$ cat config.mk
export PLATFORM = asap7
export DESIGN_NAME = wb_daq_channel_sequencer_flat
export DESIGN_NICKNAME = d
export VERILOG_FILES = /design/src/rtl/wb_daq_channel_sequencer_pkg.sv /design/src/rtl/wb_daq_channel_sequencer_if.sv /design/src/rtl/wb_daq_channel_sequencer_prescaler.sv /design/src/rtl/wb_daq_channel_sequencer.sv /design/src/flat_wrapper.sv
export SDC_FILE = /design/constraint.sdc
export NUM_CORES = 1
export LEC_CHECK = 0
export ABC_AREA = 1
export BUFFER_PORTS_ARGS = -buffer_cell BUFx2_ASAP7_75t_R
export CORE_MARGIN = 1.2
export CORE_UTILIZATION = 40
export CORNER = WC
export CTS_BUF_LIST = BUFx4_ASAP7_75t_R BUFx8_ASAP7_75t_R BUFx16f_ASAP7_75t_R
export CTS_CLUSTER_DIAMETER = 30
export DETAILED_ROUTE_END_ITERATION = 16
export PLACE_DENSITY = 0.73
export SYNTH_ARGS = -nofsm -noshare
export SYNTH_HDL_FRONTEND = slang
export SYNTH_SLANG_ARGS = --single-unit
$ cat constraint.sdc
# times in ps, capacitances in fF
create_clock -name wb_clk -period 650 [get_ports wb_clk]
set_input_delay 32.5 -clock wb_clk [delete_from_list [all_inputs] [get_ports wb_clk]]
set_output_delay 32.5 -clock wb_clk [all_outputs]
set_load 10 [all_outputs]
$ cat src/rtl/wb_daq_channel_sequencer_pkg.sv
// Shared types for the DAQ channel sequencer: FSM state encoding, aggregator
// width codes and the channel-index width helper.
package wb_daq_pkg;

  typedef enum logic [2:0] {
    ST_IDLE,
    ST_WAIT_TICK,
    ST_SELECT,
    ST_START,
    ST_CONVERT,
    ST_DELIVER
  } seq_state_e;

  localparam logic [1:0] DAQ_W8  = 2'd0;
  localparam logic [1:0] DAQ_W16 = 2'd1;
  localparam logic [1:0] DAQ_W32 = 2'd2;

  // A single-channel build still needs a one-bit index.
  function automatic int ch_idx_w(input int n);
    return (n <= 2) ? 1 : $clog2(n);
  endfunction

endpackage

$ cat src/rtl/wb_daq_channel_sequencer_if.sv
// ADC front-end handshake plus aggregator sample path of the channel sequencer.
interface wb_daq_channel_sequencer_if #(
  parameter int NUM_CH = 4,
  parameter int adc_dw = 8
);
  import wb_daq_pkg::*;

  localparam int CH_W = ch_idx_w(NUM_CH);

  logic              adc_start;
  logic [CH_W-1:0]   adc_channel;
  logic              adc_done;
  logic [adc_dw-1:0] adc_data_in;
  logic              data_ready;
  logic [1:0]        data_width;
  logic [adc_dw-1:0] adc_data_out;

  modport master (
    output adc_start, adc_channel, data_ready, data_width, adc_data_out,
    input  adc_done, adc_data_in
  );

  modport slave (
    input  adc_start, adc_channel, data_ready, data_width, adc_data_out,
    output adc_done, adc_data_in
  );

endinterface

$ cat src/rtl/wb_daq_channel_sequencer_prescaler.sv
// Sample-interval prescaler: reloadable down-counter, one-cycle tick every
// prescale+1 cycles, held at the reload value while clear is high.
module wb_daq_prescaler #(
  parameter int PRESCALE_W = 16
) (
  input  logic                  wb_clk,
  input  logic                  wb_rst_n,
  input  logic                  clear,
  input  logic [PRESCALE_W-1:0] prescale,
  output logic                  tick
);

  logic [PRESCALE_W-1:0] count;

  assign tick = !clear && (count == '0);

  always_ff @(posedge wb_clk or negedge wb_rst_n) begin
    if (!wb_rst_n) begin
      count <= '0;
    end else if (clear || tick) begin
      count <= prescale;
    end else begin
      count <= count - PRESCALE_W'(1);
    end
  end

endmodule

$ cat src/rtl/wb_daq_channel_sequencer.sv
// Tick-driven ADC channel scan controller feeding the DAQ aggregator.
// Optional conversion watchdog: define WB_DAQ_SEQ_TIMEOUT_EN.
module wb_daq_channel_sequencer
  import wb_daq_pkg::*;
#(
  parameter int NUM_CH      = 4,
  parameter int adc_dw      = 8,
  parameter int PRESCALE_W  = 16,
  parameter int TIMEOUT_CYC = 255
) (
  input  logic                  wb_clk,
  input  logic                  wb_rst_n,
  input  logic                  enable,
  input  logic [NUM_CH-1:0]     ch_enable,
  input  logic [1:0]            width_cfg,
  input  logic [PRESCALE_W-1:0] prescale,
  input  logic                  clr_status,
  input  logic                  fifo_full,
  wb_daq_channel_sequencer_if.master bus,
  output logic                  busy,
  output logic                  overrun,
  output logic                  timeout
);

  localparam int CH_W = ch_idx_w(NUM_CH);

  seq_state_e        state;
  logic [NUM_CH-1:0] mask;
  logic [NUM_CH-1:0] cur_bit;
  logic [CH_W-1:0]   cur_ch;
  logic              start_pulse;
  logic              ready_pulse;
  logic [1:0]        width_lock;
  logic [adc_dw-1:0] sample;
  logic              abort;
  logic              tick;
  logic              scan_active;
  logic              ovr_set;
  logic              wd_expired;

  function automatic logic [CH_W-1:0] lowest_ch(input logic [NUM_CH-1:0] m);
    logic [CH_W-1:0] idx;
    idx = '0;
    for (int i = NUM_CH - 1; i >= 0; i--) begin
      if (m[i]) idx = CH_W'(i);
    end
    return idx;
  endfunction

  function automatic logic [1:0] width_code(input logic [1:0] cfg);
    return (cfg == 2'd3) ? DAQ_W8 : cfg;
  endfunction

  wb_daq_prescaler #(.PRESCALE_W(PRESCALE_W)) u_prescaler (
    .wb_clk   (wb_clk),
    .wb_rst_n (wb_rst_n),
    .clear    (state == ST_IDLE),
    .prescale (prescale),
    .tick     (tick)
  );

  assign cur_bit     = NUM_CH'(1) << cur_ch;
  assign scan_active = (state == ST_SELECT) || (state == ST_START) ||
                       (state == ST_CONVERT) || (state == ST_DELIVER);
  // A tick during a scan, or one refused because the FIFO is full, is lost.
  assign ovr_set     = tick && (scan_active ||
                       ((state == ST_WAIT_TICK) && enable && (|ch_enable) && fifo_full));

  always_ff @(posedge wb_clk or negedge wb_rst_n) begin
    if (!wb_rst_n) begin
      overrun <= 1'b0;
    end else if (ovr_set) begin
      overrun <= 1'b1;
    end else if (clr_status) begin
      overrun <= 1'b0;
    end
  end

`ifdef WB_DAQ_SEQ_TIMEOUT_EN
  localparam int WD_W = $clog2(TIMEOUT_CYC + 1);

  logic [WD_W-1:0] wd;
  logic            timeout_flag;

  assign wd_expired = (state == ST_CONVERT) && !bus.adc_done &&
                      (wd == WD_W'(TIMEOUT_CYC - 1));

  always_ff @(posedge wb_clk or negedge wb_rst_n) begin
    if (!wb_rst_n) begin
      wd           <= '0;
      timeout_flag <= 1'b0;
    end else begin
      wd <= (state == ST_CONVERT) ? wd + WD_W'(1) : '0;
      if (wd_expired) begin
        timeout_flag <= 1'b1;
      end else if (clr_status) begin
        timeout_flag <= 1'b0;
      end
    end
  end

  assign timeout = timeout_flag;
`else
  assign wd_expired = 1'b0;
  // Watchdog compiled out: the flag is a constant 0.
  assign timeout    = (TIMEOUT_CYC < 0);
`endif

  always_ff @(posedge wb_clk or negedge wb_rst_n) begin
    if (!wb_rst_n) begin
      state       <= ST_IDLE;
      mask        <= '0;
      cur_ch      <= '0;
      start_pulse <= 1'b0;
      ready_pulse <= 1'b0;
      width_lock  <= DAQ_W8;
      sample      <= '0;
      abort       <= 1'b0;
      busy        <= 1'b0;
    end else begin
      start_pulse <= 1'b0;
      ready_pulse <= 1'b0;
      unique case (state)
        ST_IDLE: begin
          busy <= 1'b0;
          if (enable) begin
            width_lock <= width_code(width_cfg);
            state      <= ST_WAIT_TICK;
          end
        end
        ST_WAIT_TICK: begin
          if (!enable) begin
            state <= ST_IDLE;
          end else if (tick && (|ch_enable) && !fifo_full) begin
            mask   <= ch_enable;
            cur_ch <= lowest_ch(ch_enable);
            busy   <= 1'b1;
            state  <= ST_SELECT;
          end
        end
        ST_SELECT: begin
          if (!enable) begin
            busy  <= 1'b0;
            state <= ST_IDLE;
          end else if (mask == '0) begin
            busy  <= 1'b0;
            state <= ST_WAIT_TICK;
          end else begin
            cur_ch      <= lowest_ch(mask);
            start_pulse <= 1'b1;
            state       <= ST_START;
          end
        end
        ST_START: begin
          abort <= 1'b0;
          if (!enable) begin
            busy  <= 1'b0;
            state <= ST_IDLE;
          end else begin
            state <= ST_CONVERT;
          end
        end
        ST_CONVERT: begin
          // Once disabled, the in-flight conversion is drained but never delivered.
          abort <= abort | !enable;
          if (bus.adc_done || wd_expired) begin
            mask <= mask & ~cur_bit;
            if (abort || !enable) begin
              busy  <= 1'b0;
              state <= ST_IDLE;
            end else if (bus.adc_done) begin
              sample      <= bus.adc_data_in;
              ready_pulse <= 1'b1;
              state       <= ST_DELIVER;
            end else begin
              if (|(mask & ~cur_bit)) cur_ch <= lowest_ch(mask & ~cur_bit);
              state <= ST_SELECT;
            end
          end
        end
        ST_DELIVER: begin
          if (!enable) begin
            busy  <= 1'b0;
            state <= ST_IDLE;
          end else begin
            if (|mask) cur_ch <= lowest_ch(mask);
            state <= ST_SELECT;
          end
        end
        default: begin
          busy  <= 1'b0;
          state <= ST_IDLE;
        end
      endcase
    end
  end

  assign bus.adc_start    = start_pulse;
  assign bus.adc_channel  = cur_ch;
  assign bus.data_ready   = ready_pulse;
  assign bus.data_width   = width_lock;
  assign bus.adc_data_out = sample;

endmodule

$ cat src/flat_wrapper.sv
// flat-port wrapper written by rule: the top's interface ports become plain ports
module wb_daq_channel_sequencer_flat import wb_daq_pkg::*;
#(
  parameter int NUM_CH      = 4,
  parameter int adc_dw      = 8,
  parameter int PRESCALE_W  = 16,
  parameter int TIMEOUT_CYC = 255
)
  (wb_clk, wb_rst_n, enable, ch_enable, width_cfg, prescale, clr_status, fifo_full, busy, overrun, timeout, bus_adc_start, bus_adc_channel, bus_data_ready, bus_data_width, bus_adc_data_out, bus_adc_done, bus_adc_data_in);
  wb_daq_channel_sequencer_if #(.NUM_CH(NUM_CH), .adc_dw(adc_dw)) bus_i ();
  input  logic wb_clk;
  input  logic wb_rst_n;
  input  logic enable;
  input  logic [NUM_CH-1:0] ch_enable;
  input  logic [1:0] width_cfg;
  input  logic [PRESCALE_W-1:0] prescale;
  input  logic clr_status;
  input  logic fifo_full;
  output logic busy;
  output logic overrun;
  output logic timeout;
  output wire logic [$bits(bus_i.adc_start)-1:0] bus_adc_start;
  output wire logic [$bits(bus_i.adc_channel)-1:0] bus_adc_channel;
  output wire logic [$bits(bus_i.data_ready)-1:0] bus_data_ready;
  output wire logic [$bits(bus_i.data_width)-1:0] bus_data_width;
  output wire logic [$bits(bus_i.adc_data_out)-1:0] bus_adc_data_out;
  input wire logic [$bits(bus_i.adc_done)-1:0] bus_adc_done;
  input wire logic [$bits(bus_i.adc_data_in)-1:0] bus_adc_data_in;
  assign bus_adc_start = bus_i.adc_start;
  assign bus_adc_channel = bus_i.adc_channel;
  assign bus_data_ready = bus_i.data_ready;
  assign bus_data_width = bus_i.data_width;
  assign bus_adc_data_out = bus_i.adc_data_out;
  assign bus_i.adc_done = bus_adc_done;
  assign bus_i.adc_data_in = bus_adc_data_in;
  wb_daq_channel_sequencer #(.NUM_CH(NUM_CH), .adc_dw(adc_dw), .PRESCALE_W(PRESCALE_W), .TIMEOUT_CYC(TIMEOUT_CYC)) u_core (.wb_clk(wb_clk), .wb_rst_n(wb_rst_n), .enable(enable), .ch_enable(ch_enable), .width_cfg(width_cfg), .prescale(prescale), .clr_status(clr_status), .fifo_full(fifo_full), .bus(bus_i), .busy(busy), .overrun(overrun), .timeout(timeout));
endmodule
; ---- After elaboration in Yosys (flattened, before gate mapping)
; Cells that the tools add are included.
[op_classes]
add_sub_neg = 1
n_eq_ne = 18
shift = 1
mux = 48
bitwise = 4
n_reduce_logical = 32
[ops]
columns = op, count
row1 = $mux 2, 17
row2 = $mux 3, 7
row3 = $ne 2x2->1 const B, 10
row4 = $pmux 3 s6, 1
row5 = $logic_not 16->1, 1
row6 = $mux 16, 1
row7 = $sub 16x1->16 const B, 1
row8 = $mux 1, 15
row9 = $mux 4, 3
row10 = $pmux 4 s2, 1
row11 = $reduce_or 4->1, 2
row12 = $logic_and 1x1->1, 7
row13 = $reduce_and 7->1, 1
row14 = $eq 3x2->1 const B, 2
row15 = $eq 3x3->1 const B, 2
row16 = $logic_or 1x1->1, 6
row17 = $ne 3x3->1 const B, 2
row18 = $pmux 2 s3, 1
row19 = $reduce_and 3->1, 2
row20 = $reduce_and 6->1, 1
row21 = $reduce_bool 2->1, 3
row22 = $and 4x4->4, 1
row23 = $logic_not 4->1, 1
row24 = $not 4->4, 1
row25 = 13 further kinds, 15
[word_totals]
ff_bits = 40
inputBits = 36
wordCells = 115

; ---- Longest topological paths before layout
; Gate-level depths: netlist of the first run.
[logic_depth]
ltp_word = 8
depth_mapped = 9
mapped_depth_nobuf = 9

; ---- Modules after synthesis
; From an unflattened synthesis of the first run, not the netlist that was laid out.
[hier_totals]
cells_unflattened = 319
area_unflattened_um2 = 42.880
[modules_own_cells]
columns = module, n_inst, cells_each, area_each_um2, seq_area_each_um2
row1 = wb_daq_channel_sequencer, 1, 188, 24.815, 9.098
row2 = wb_daq_prescaler, 1, 131, 18.065, 6.065

; ---- Least setup slack after synthesis of the first run
; No wires, ideal clock.
[synth_timing]
path_kind = register to register
start = register u_core.u_prescaler.count[0]
end = register u_core.u_prescaler.count[14]
t_arrival_ps = 374.6
required_ps = 613.2
setup_slack_ps = 238.6
path_stages_with_launch = 9
path_buffers = 1
synth_period_minus_slack_ps = 411.4
cell_sequence = DFFASRHQNx1 -> NAND2x2 -> NOR2x2 -> NAND3x2 -> NOR2x2 -> NOR2x2 -> BUFx4f -> OAI21x1 -> OAI21x1
[synth_between]
elab_chain_cells = 4
elab_cells_between_ends = 5
classes_between = 1 x add/sub / 1 x mux / 3 x reduce/logical
[synth_rtl]
columns = item, line
row1 = start: declaration, wb_daq_channel_sequencer_prescaler.sv:13  ; logic [PRESCALE_W-1:0] count;
row2 = start signal: assignment, wb_daq_channel_sequencer_prescaler.sv:21  ; count <= prescale;
row3 = start signal: assignment, wb_daq_channel_sequencer_prescaler.sv:23  ; count <= count - PRESCALE_W'(1);
row4 = "parallel branches: the longest is 3 deep, another holds $sub 16x1->16", -
row5 = $mux 16 (*), wb_daq_channel_sequencer_prescaler.sv:20  ; end else if (clear || tick) begin
; Every way passes the cells marked *.
; A chain may end at the register's enable or synchronous reset.

; ---- Worst setup path after layout of the first run
[layout_timing]
start = register u_core.u_prescaler.count[0]
end = register u_core.u_prescaler.count[7]
; Same word-level chain as after synthesis.

==> results.md, run 1 <==
- Status: finished, final reports clean
- Avg Inst Size Synth: 0.1355 um2
- Port Buffer Count: 51
- Int Pwr: 186.1 uW
- Most common cell in the netlist: INVx1
- ANT cells: 0
- Initial drt markers: 27
- Synth Warn #: 1
- Die area: 143.1 um2
- Routed Antenna Nets: 0
- Number of library cell types mapped by synthesis: 31
- Critical path launch point type: flop
- M3 WL: 313 um
- Clock Latency Late Sink: 81 ps
- Peak VDD IR: 2.356 mV
- Worst slew margin: 0.3218
- H-tree Lvls: 2
- Initial Utilization: 0.4193
- Pre-antenna DRT Iters: 2
- Logic gate share of total power: 0.582
- Crit Path Max Fanout: 30
- M4 wire length: 65 um
- CP max stage delay: 117 ps
- Die Ht: 11.96 um
- Area share of the largest cell type after synthesis: 0.4145
- Kind of critical path: flop to flop
- Max Slew Vio Count: 0
- Synth Instances: 270
- RSZ-0062 raised after global routing: no
- Clk pwr share: 0.094
- Reg2reg path depth: 7
- Synth top area cells: DFFASRHQNx1 (41%), OAI21x1 (7.3%), NOR2x1 (6.9%)
- Most used DFF post-synth: DFFASRHQNx1
- Root Buffer: BUFx4
- Setup TNS: 0 ps
- Placer Congestion: 0.5069
- Reg clk slew, reported paths: 36 ps
- Clk sinks: 40
- Most used cell, CP: NOR2x2
- Flop2flop setup slack: 137 ps
- Grt total ovfl: 0
- Routed Wire Length: 664 um
- CP endpoint kind: flop
- First-pass GRT wire length: 1145 um
- PostCTS Resize Cnt: 0
- #FFs+latches synth: 40
- Placed cell areas: 43.19 um2
- Dpl cells: 421
- Register area share after synthesis: 0.4145
- Share of flip-flops with an asynchronous set or reset: 1.000
- Syn-to-layout area delta: 26.66%
- TritonCTS buffer count: 5
- Synth Cell Area: 36.58 um2
- Hold Fails Final Rpt: 0
- Yosys top cell by area: DFFASRHQNx1
- Chip width: 11.96 um
- Post-CTS setup buffer count: 0
- Final min period: 512.6 ps
- Vias in the first global route: 2,630
- Largest net degree at the start of global routing: 31
- Via Count: 2,650
- Power Dens Cells: 7457 nW/um2
- Final nets: 429
- Maximum root-to-sink buffer count: 2
- Worst Tran Pin Value: 217.0 ps
- GRT Util Overall: 0.06072
- Std-Cell Rows: 34
- Lkg Pwr: 0.4113 uW
- Final cell count without fillers: 462
- Most frequent cells after synthesis: INVx1 (44), DFFASRHQNx1 (40), NOR2x1 (29)
- M2 wire length: 255 um
- I/O pin cnt: 53
- Critical path, cell by cell: NAND2x2, NOR2x2, NAND3x2, NOR2x2, NOR2x2, NOR2x1, AOI21x1
- Fmax: 1951 MHz
- Final setup vio count: 0
- # Max-Cap Violations: 0
- Core area: 87.25 um2
- Design area: 46.34 um2
- WP data arrival: 560 ps
- Skew final: 6.067 ps
- Vias per inst: 5.736
- DR WL/cell: 1.437 um
- Switching power share of the total: 0.4602
- Ratio of cells with drive above 1 in the final layout: 0.3477
- Seq pwr share: 0.324
- Critical path's slowest cell: DFFASRHQNx1
- Tcrit/Tclk final: 0.7886
- CTS tree: done
- Post-DP HPWL: 514.8 um
- Net Sw Power: 159.0 uW
- Hold Path Class: input pin to async pin
- WP data required: 698 ps
- DR DRC count: 0
[layer usage]
layer  part of all wire  vias up  global-route usage
M4                0.098       29             0.02719
M1                    -     1063                   -
M3                 0.47      119              0.1184
M6                    0        0                   0
M5                0.044        0             0.01743
M7                    0        -                   0
M2                 0.38     1439              0.1349
[through the flow]
step / setup slack, ps / power, uW / hold slack (ps) / utilization
3_3_place_gp: 150.9 / 309.6 / 50.51 / 0.4950
4_1_cts: 141.1 / 346.9 / 0.8646 / 0.5302
3_5_place_dp: 141.7 / 311.9 / 49.76 / 0.4950
2_1_floorplan: 238.6 / 292.2 / 4.252 / -
6_report: 137.4 / 345.5 / 3.530 / 0.5311
5_1_grt: 114.1 / 360.5 / 0.6872 / 0.5311
[power by group through the flow]
stage	Sequential, uW	Combinational, uW	Clock [uW]
detailed placement	113	198	0
floorplan	111	181	0
CTS	112	202	33.3
global route	114	212	35.1
finish	112	201	32.5
global placement	113	197	0
[critical path, delay by kind of cell, from the launching register on]
family | cells | cell delay, ps
and+or+nand+nor | 6 | 329
DFF | 1 | 117
AOI/OAI and AO/OA | 1 | 27
[sequential cells by signal (all words and copies together), names as in the netlist]
register,cells
u_core.bus.adc_start,1
u_core.overrun,1
u_core.u_prescaler.count,16
u_core.mask,4
u_core.bus.data_width,2
u_core.busy,1
u_core.bus.adc_data_out,8
u_core.bus.data_ready,1
u_core.abort,1
u_core.state,3
u_core.bus.adc_channel,2
[path summary, 6_finish.rpt]
check / start / endpoint
max: u_core.u_prescaler.count[0]$_DFF_PN0_ / u_core.u_prescaler.count[7]$_DFF_PN0_
min reg2reg: u_core.overrun$_DFFE_PN0P_ / u_core.overrun$_DFFE_PN0P_
max in group asynchronous: wb_rst_n / u_core.mask[1]$_DFFE_PN0P_
max reg2reg: u_core.u_prescaler.count[0]$_DFF_PN0_ / u_core.u_prescaler.count[7]$_DFF_PN0_
min in group wb_clk: width_cfg[0] / u_core.bus.data_width[1]$_DFFE_PN0P_
min: wb_rst_n / u_core.u_prescaler.count[5]$_DFF_PN0_
[layout make-up]
| class | instances | area (um2) |
|---|---|---|
| fillers | 502 | 40.91 |
| multi-input cells | 173 | 18.36 |
| flip-flops and latches | 40 | 15.16 |
| repair buffers | 85 | 6.197 |
| inverters | 47 | 2.100 |
| well taps | 68 | 1.983 |
| tie cells | 41 | 1.793 |
| clock buffers | 6 | 0.6124 |
| clock inverters | 2 | 0.1312 |
[cells by family after synthesis]
family / share of synthesized area
xor gates and xnor gates: 0.03507
other: 0.002391
AOI/OAI and AO/OA: 0.2447
buffers and inverters: 0.08131
DFF: 0.4145
and+or+nand+nor: 0.2220
[placed cells by master (no fill, tap or decap), drive strengths merged, types with 3 or more instances in the layout]
cell type,instances
OA211,3
AND3,8
BUF,91
AND2,3
OR2,3
AO21,27
AOI21,13
NAND3,3
XOR2,8
NAND2,26
DFFASRHQN,40
NOR2,34
INV,49
OA21,14
OAI21,23
TIEHI,40
[timing repair]
| item | in CTS | in global routing |
|---|---|---|
| hold buffers | 32 | 1 |
| hold endpoints to repair | 43 | 1 |
| setup endpoints to repair | 0 | 0 |
(Power assumes the default switching activity.)
==> run 2, diff against run 1 <==
--- a/config.mk
+++ b/config.mk
@@ -13,7 +13,7 @@
 export CTS_BUF_LIST = BUFx4_ASAP7_75t_R BUFx8_ASAP7_75t_R BUFx16f_ASAP7_75t_R
 export CTS_CLUSTER_DIAMETER = 30
 export DETAILED_ROUTE_END_ITERATION = 16
-export PLACE_DENSITY = 0.73
+export PLACE_DENSITY = 0.75
 export SYNTH_ARGS = -nofsm -noshare
 export SYNTH_HDL_FRONTEND = slang
 export SYNTH_SLANG_ARGS = --single-unit
==> constraint.sdc (replaced) <==
# times in ps, capacitances in fF
create_clock -name wb_clk -period 440 [get_ports wb_clk]
set_input_delay 22 -clock wb_clk [delete_from_list [all_inputs] [get_ports wb_clk]]
set_output_delay 22 -clock wb_clk [all_outputs]
set_load 10 [all_outputs]
==> results.md, run 2 (same netlist as run 1, synthesis figures left out) <==
- Status: finished, final reports clean
- Crit Path Max Fanout: 13
- Seq pwr share: 0.307
- Final nets: 472
- TritonCTS buffer count: 5
- Flop2flop setup slack: 21 ps
- Worst Tran Pin Value: 196.5 ps
- Worst Hold Depth: 3
- M2 wire length: 268 um
- Port Buffer Count: 51
- Reg clk slew, reported paths: 36 ps
- Net Sw Power: 241.6 uW
- Tcrit/Tclk final: 0.9512
- Grt total ovfl: 0
- Via Count: 2,848
- Lkg Pwr: 0.4625 uW
- CP endpoint kind: flop
- Skew final: 5.119 ps
- Switching power share of the total: 0.4545
- Hold Fails Final Rpt: 0
- M4 wire length: 68 um
- Vias per inst: 5.640
- Worst R2R End: u_core.u_prescaler.count[13]$_DFF_PN0_
- Root Buffer: BUFx4
- Critical path launch point type: flop
- Routed Wire Length: 734 um
- Biggest register: u_core.u_prescaler.count
- Chip width: 11.96 um
- Total power: 531.6 uW
- Initial drt markers: 46
- Syn-to-layout area delta: 35.67%
- Std-Cell Rows: 34
- CTS tree: done
- Pre-antenna DRT Iters: 2
- Clock Latency Late Sink: 82 ps
- Die area: 143.1 um2
- Min-delay src: bus_adc_done
- Peak VDD IR: 2.940 mV
- Core area: 87.25 um2
- Final cell count without fillers: 505
- Post-DP HPWL: 532.9 um
- Fmax: 2389 MHz
- First-pass GRT wire length: 1251 um
- Int Pwr: 289.6 uW
- Clk sinks: 40
- RSZ-0062 raised after global routing: no
- I/O pin cnt: 53
- Maximum root-to-sink buffer count: 2
- Core Util, Final: 0.5689
- Final min period: 418.5 ps
- PostCTS Resize Cnt: 0
- Largest net degree at the start of global routing: 30
- Placer Congestion: 0.5515
- Final setup vio count: 0
- DR WL/cell: 1.453 um
- DR DRC count: 0
- Power Dens Cells: 10,710 nW/um2
- Reg2reg path depth: 8
- Initial Utilization: 0.4193
- ANT cells: 0
- GRT Util Overall: 0.06698
- Routed Antenna Nets: 0
- Ratio of cells with drive above 1 in the final layout: 0.4119
- # Max-Cap Violations: 0
- Worst slew margin: 0.3858
- Setup TNS: 0 ps
- Hold Path Class: input pin to flop
- Vias in the first global route: 2,834
- Commonest non-fill, non-tap cells in the layout: BUFx2 (125), INVx1 (44), DFFASRHQNx1 (40), TIEHIx1 (40), NOR2x1 (29)
- Leading cell type in the layout, fill and taps excluded: BUFx2
- Kind of critical path: flop to flop
- Hold Path End: u_core.bus.data_ready$_DFF_PN0_
- Die Ht: 11.96 um
- Reg-to-reg critical path startpoint: u_core.u_prescaler.count[14]$_DFF_PN0_
- M3 WL: 366 um
- WHS: 6.498 ps
- Dpl cells: 432
- WP data arrival: 476 ps
- WP data required: 498 ps
- Clk pwr share: 0.090
- Max Slew Vio Count: 0
- H-tree Lvls: 2
- Largest register FFs: 16
- Logic gate share of total power: 0.603
## run 2: changes by cell type in the layout (fill, tap and decap cells not counted)
cell | previous run | this run
BUFx2 | 85 | 125
BUFx3 | 0 | 1
BUFx6f | 0 | 2
## run 2: layout make-up
cell class	count	area (um2)
clock buffers	6	0.6124
clock inverters	2	0.1312
fillers	465	37.62
inverters	47	2.100
multi-input cells	173	18.36
flip-flops and latches	40	15.16
well taps	68	1.983
tie cells	41	1.793
repair buffers	128	9.492
## run 2: power groups by stage
stage	clock [uW]	combinational (uW)	sequential (uW)
finish	48.1	320	163
detailed placement	0	308	166
CTS	48.5	317	164
global placement	0	306	165
global route	51.6	337	166
floorplan	0	268	164
## run 2: critical path, stage by stage (launching register included)
cell         delay (ps)
DFFASRHQNx1         117
NAND2x1              32
INVx1                25
NAND3x1              45
NOR2x2               40
NOR2x2               41
BUFx6f               48
NOR2x1               23
AOI21x1              20
## run 2: how the worst max path moves through the flow
stage	from	end	slack, ps	cells after the start
6_report	u_core.u_prescaler.count[14]$_DFF_PN0_	u_core.u_prescaler.count[13]$_DFF_PN0_	21	8
5_1_grt	u_core.u_prescaler.count[10]$_DFF_PN0_	u_core.u_prescaler.count[13]$_DFF_PN0_	3	8
4_1_cts	u_core.u_prescaler.count[4]$_DFF_PN0_	u_core.u_prescaler.count[13]$_DFF_PN0_	13	8
3_5_place_dp	u_core.u_prescaler.count[4]$_DFF_PN0_	u_core.u_prescaler.count[13]$_DFF_PN0_	15	8
3_3_place_gp	u_core.u_prescaler.count[4]$_DFF_PN0_	u_core.u_prescaler.count[13]$_DFF_PN0_	25	8
2_1_floorplan	u_core.u_prescaler.count[0]$_DFF_PN0_	u_core.u_prescaler.count[14]$_DFF_PN0_	29	8
## run 2: repair_timing
| action | 4_1_cts | 5_1_grt |
|---|---|---|
| endpoints found under the hold margin | 62 | 0 |
| hold buffers | 63 | 0 |
| setup buffers | 0 | 2 |
| setup endpoints to repair | 0 | 2 |
## run 2: metrics by stage
stage | setup slack (ps) | area (um2)
after floorplan | 28.58 | 38.29
after CTS | 12.68 | 49.48
after global placement | 24.88 | 44.15
final | 21.48 | 49.63
after detailed placement | 14.78 | 44.15
after global routing | 3.007 | 49.63
## run 2: metal layers
layer,track usage,vias to the layer above,part of all wire
M1,-,1149,-
M2,0.1456,1534,0.37
M3,0.1405,136,0.50
M4,0.02147,29,0.093
M5,0.01803,0,0.042
M6,0,0,0
M7,0,-,0
==> run 3, diff against run 2 <==
==> constraint.sdc (replaced) <==
# times in ps, capacitances in fF
create_clock -name wb_clk -period 440 [get_ports wb_clk]
set_input_delay 44 -clock wb_clk [delete_from_list [all_inputs] [get_ports wb_clk]]
set_output_delay 44 -clock wb_clk [all_outputs]
set_load 10 [all_outputs]
==> results.md, run 3 (same netlist as run 1, synthesis figures left out) <==
- Power Dens Cells: 11,090 nW/um2
- Hold Fails Final Rpt: 0
- Root Buffer: BUFx4
- Reg clk slew, reported paths: 34 ps
- Core Util, Final: 0.5373
- Worst slew margin: 0.4999
- Routed Wire Length: 678 um
- Placer Congestion: 0.5508
- Die Ht: 11.96 um
- Critical path launch point type: flop
- Syn-to-layout area delta: 28.14%
- TritonCTS buffer count: 5
- Std-Cell Rows: 34
- Chip width: 11.96 um
- Fmax: 2358 MHz
- Reg2reg path depth: 8
- CTS tree: done
- Vias in the first global route: 2,558
- FILL cells: 464
- Peak VDD IR: 3.263 mV
- Via Count: 2,645
- Multi-input logic area: 18.36 um2
- Biggest register: u_core.u_prescaler.count
- Max Slew Vio Count: 0
- WP data required: 491 ps
- Core area: 87.25 um2
- Port Buffer Count: 51
- Initial drt markers: 54
- PostCTS Resize Cnt: 0
- WHS: 7.214 ps
- M4 wire length: 66 um
- Total power: 519.8 uW
- Status: finished, final reports clean
- Initial Utilization: 0.4193
- DR DRC count: 0
- M3 WL: 307 um
- Final setup vio count: 0
- Commonest non-fill, non-tap cells in the layout: BUFx2 (89), INVx1 (44), DFFASRHQNx1 (40), TIEHIx1 (40), NOR2x1 (29)
- Worst R2R End: u_core.u_prescaler.count[7]$_DFF_PN0_
- GRT Util Overall: 0.06000
- First-pass GRT wire length: 1114 um
- DR WL/cell: 1.449 um
- Clock Latency Late Sink: 80 ps
- Setup TNS: 0 ps
- Tcrit/Tclk final: 0.9637
- Worst Tran Pin Value: 160.0 ps
- Final nets: 436
- Lkg Pwr: 0.4234 uW
- Skew final: 5.488 ps
- Hold Path Class: input pin to async pin
- Leading cell type in the layout, fill and taps excluded: BUFx2
- Clk sinks: 40
- Largest net degree at the start of global routing: 31
- Sequential cell area: 15.16 um2
- Grt total ovfl: 0
- CP endpoint kind: flop
- Flop2flop setup slack: 16 ps
- Maximum root-to-sink buffer count: 2
- Routed Antenna Nets: 0
- Kind of critical path: flop to flop
- Largest register FFs: 16
- Die area: 143.1 um2
- Pre-antenna DRT Iters: 2
- Vias per inst: 5.652
- ANT cells: 0
- Reg-to-reg critical path startpoint: u_core.u_prescaler.count[1]$_DFF_PN0_
- Crit Path Max Fanout: 30
- Post-DP HPWL: 523.1 um
- M2 wire length: 262 um
- # Max-Cap Violations: 0
- I/O pin cnt: 53
- WP data arrival: 476 ps
- H-tree Lvls: 2
- Final min period: 424.0 ps
- Ratio of cells with drive above 1 in the final layout: 0.3575
==> run 3: changes by cell type in the layout (fill, tap and decap cells not counted), sizes merged <==
cell,delta
BUF,-36
INV,-1
==> run 3: routing by layer <==
layer | vias up | share of wire | global-route usage
M7 | - | 0 | 0
M4 | 32 | 0.097 | 0.02204
M6 | 0 | 0 | 0
M2 | 1417 | 0.39 | 0.1324
M5 | 0 | 0.063 | 0.02453
M3 | 120 | 0.45 | 0.1160
M1 | 1076 | - | -
==> run 3: layout make-up <==
class	count	area share
flip-flops and latches	40	0.3235
inverters	47	0.04479
multi-input cells	173	0.3916
tie cells	41	0.03826
clock inverters	1	0.001244
clock buffers	6	0.01306
repair buffers	92	0.1453
well taps	68	0.04230
==> run 3: through the flow <==
| step | setup WS [ps] | std cells | instance area (um2) |
|---|---|---|---|
| after detailed placement | 12.43 | 428 | 43.80 |
| after CTS | 8.880 | 463 | 46.51 |
| final | 15.99 | 468 | 46.87 |
| after global placement | 19.58 | 428 | 43.80 |
| after global routing | -2.589 | 468 | 46.87 |
| after floorplan | 28.58 | 309 | 38.29 |
==> run 3: power breakdown <==
group	switching [uW]	internal [uW]	total [uW]
Combinational	180	131	311
Clock	25.8	19.7	45.5
Sequential	30.9	133	164
==> run 3: worst max path at each step <==
stage	end	from	cells past startpoint	slack (ps)
after floorplan	u_core.u_prescaler.count[14]$_DFF_PN0_	u_core.u_prescaler.count[0]$_DFF_PN0_	8	29
after CTS	u_core.u_prescaler.count[7]$_DFF_PN0_	u_core.u_prescaler.count[0]$_DFF_PN0_	8	9
final	u_core.u_prescaler.count[7]$_DFF_PN0_	u_core.u_prescaler.count[1]$_DFF_PN0_	8	16
after detailed placement	u_core.u_prescaler.count[7]$_DFF_PN0_	u_core.u_prescaler.count[0]$_DFF_PN0_	8	12
after global placement	u_core.u_prescaler.count[7]$_DFF_PN0_	u_core.u_prescaler.count[0]$_DFF_PN0_	8	20
after global routing	u_core.u_prescaler.count[7]$_DFF_PN0_	u_core.u_prescaler.count[1]$_DFF_PN0_	8	-3
==> run 3: what timing repair did <==
item                       in CTS  in global routing
hold buffers                   28                  0
setup buffers                   0                  5
setup endpoints to repair       0                  3
hold endpoints to repair       49                  0
==> run 3: critical path: stages (launching register included) <==
cell and delay, ps:
DFFASRHQNx1 115, NAND2x2 39, NOR2x2 45, NAND3x2 35, NOR2x2 30, NOR2x2 20
BUFx6f 52, NOR2x1 31, AOI21x1 21
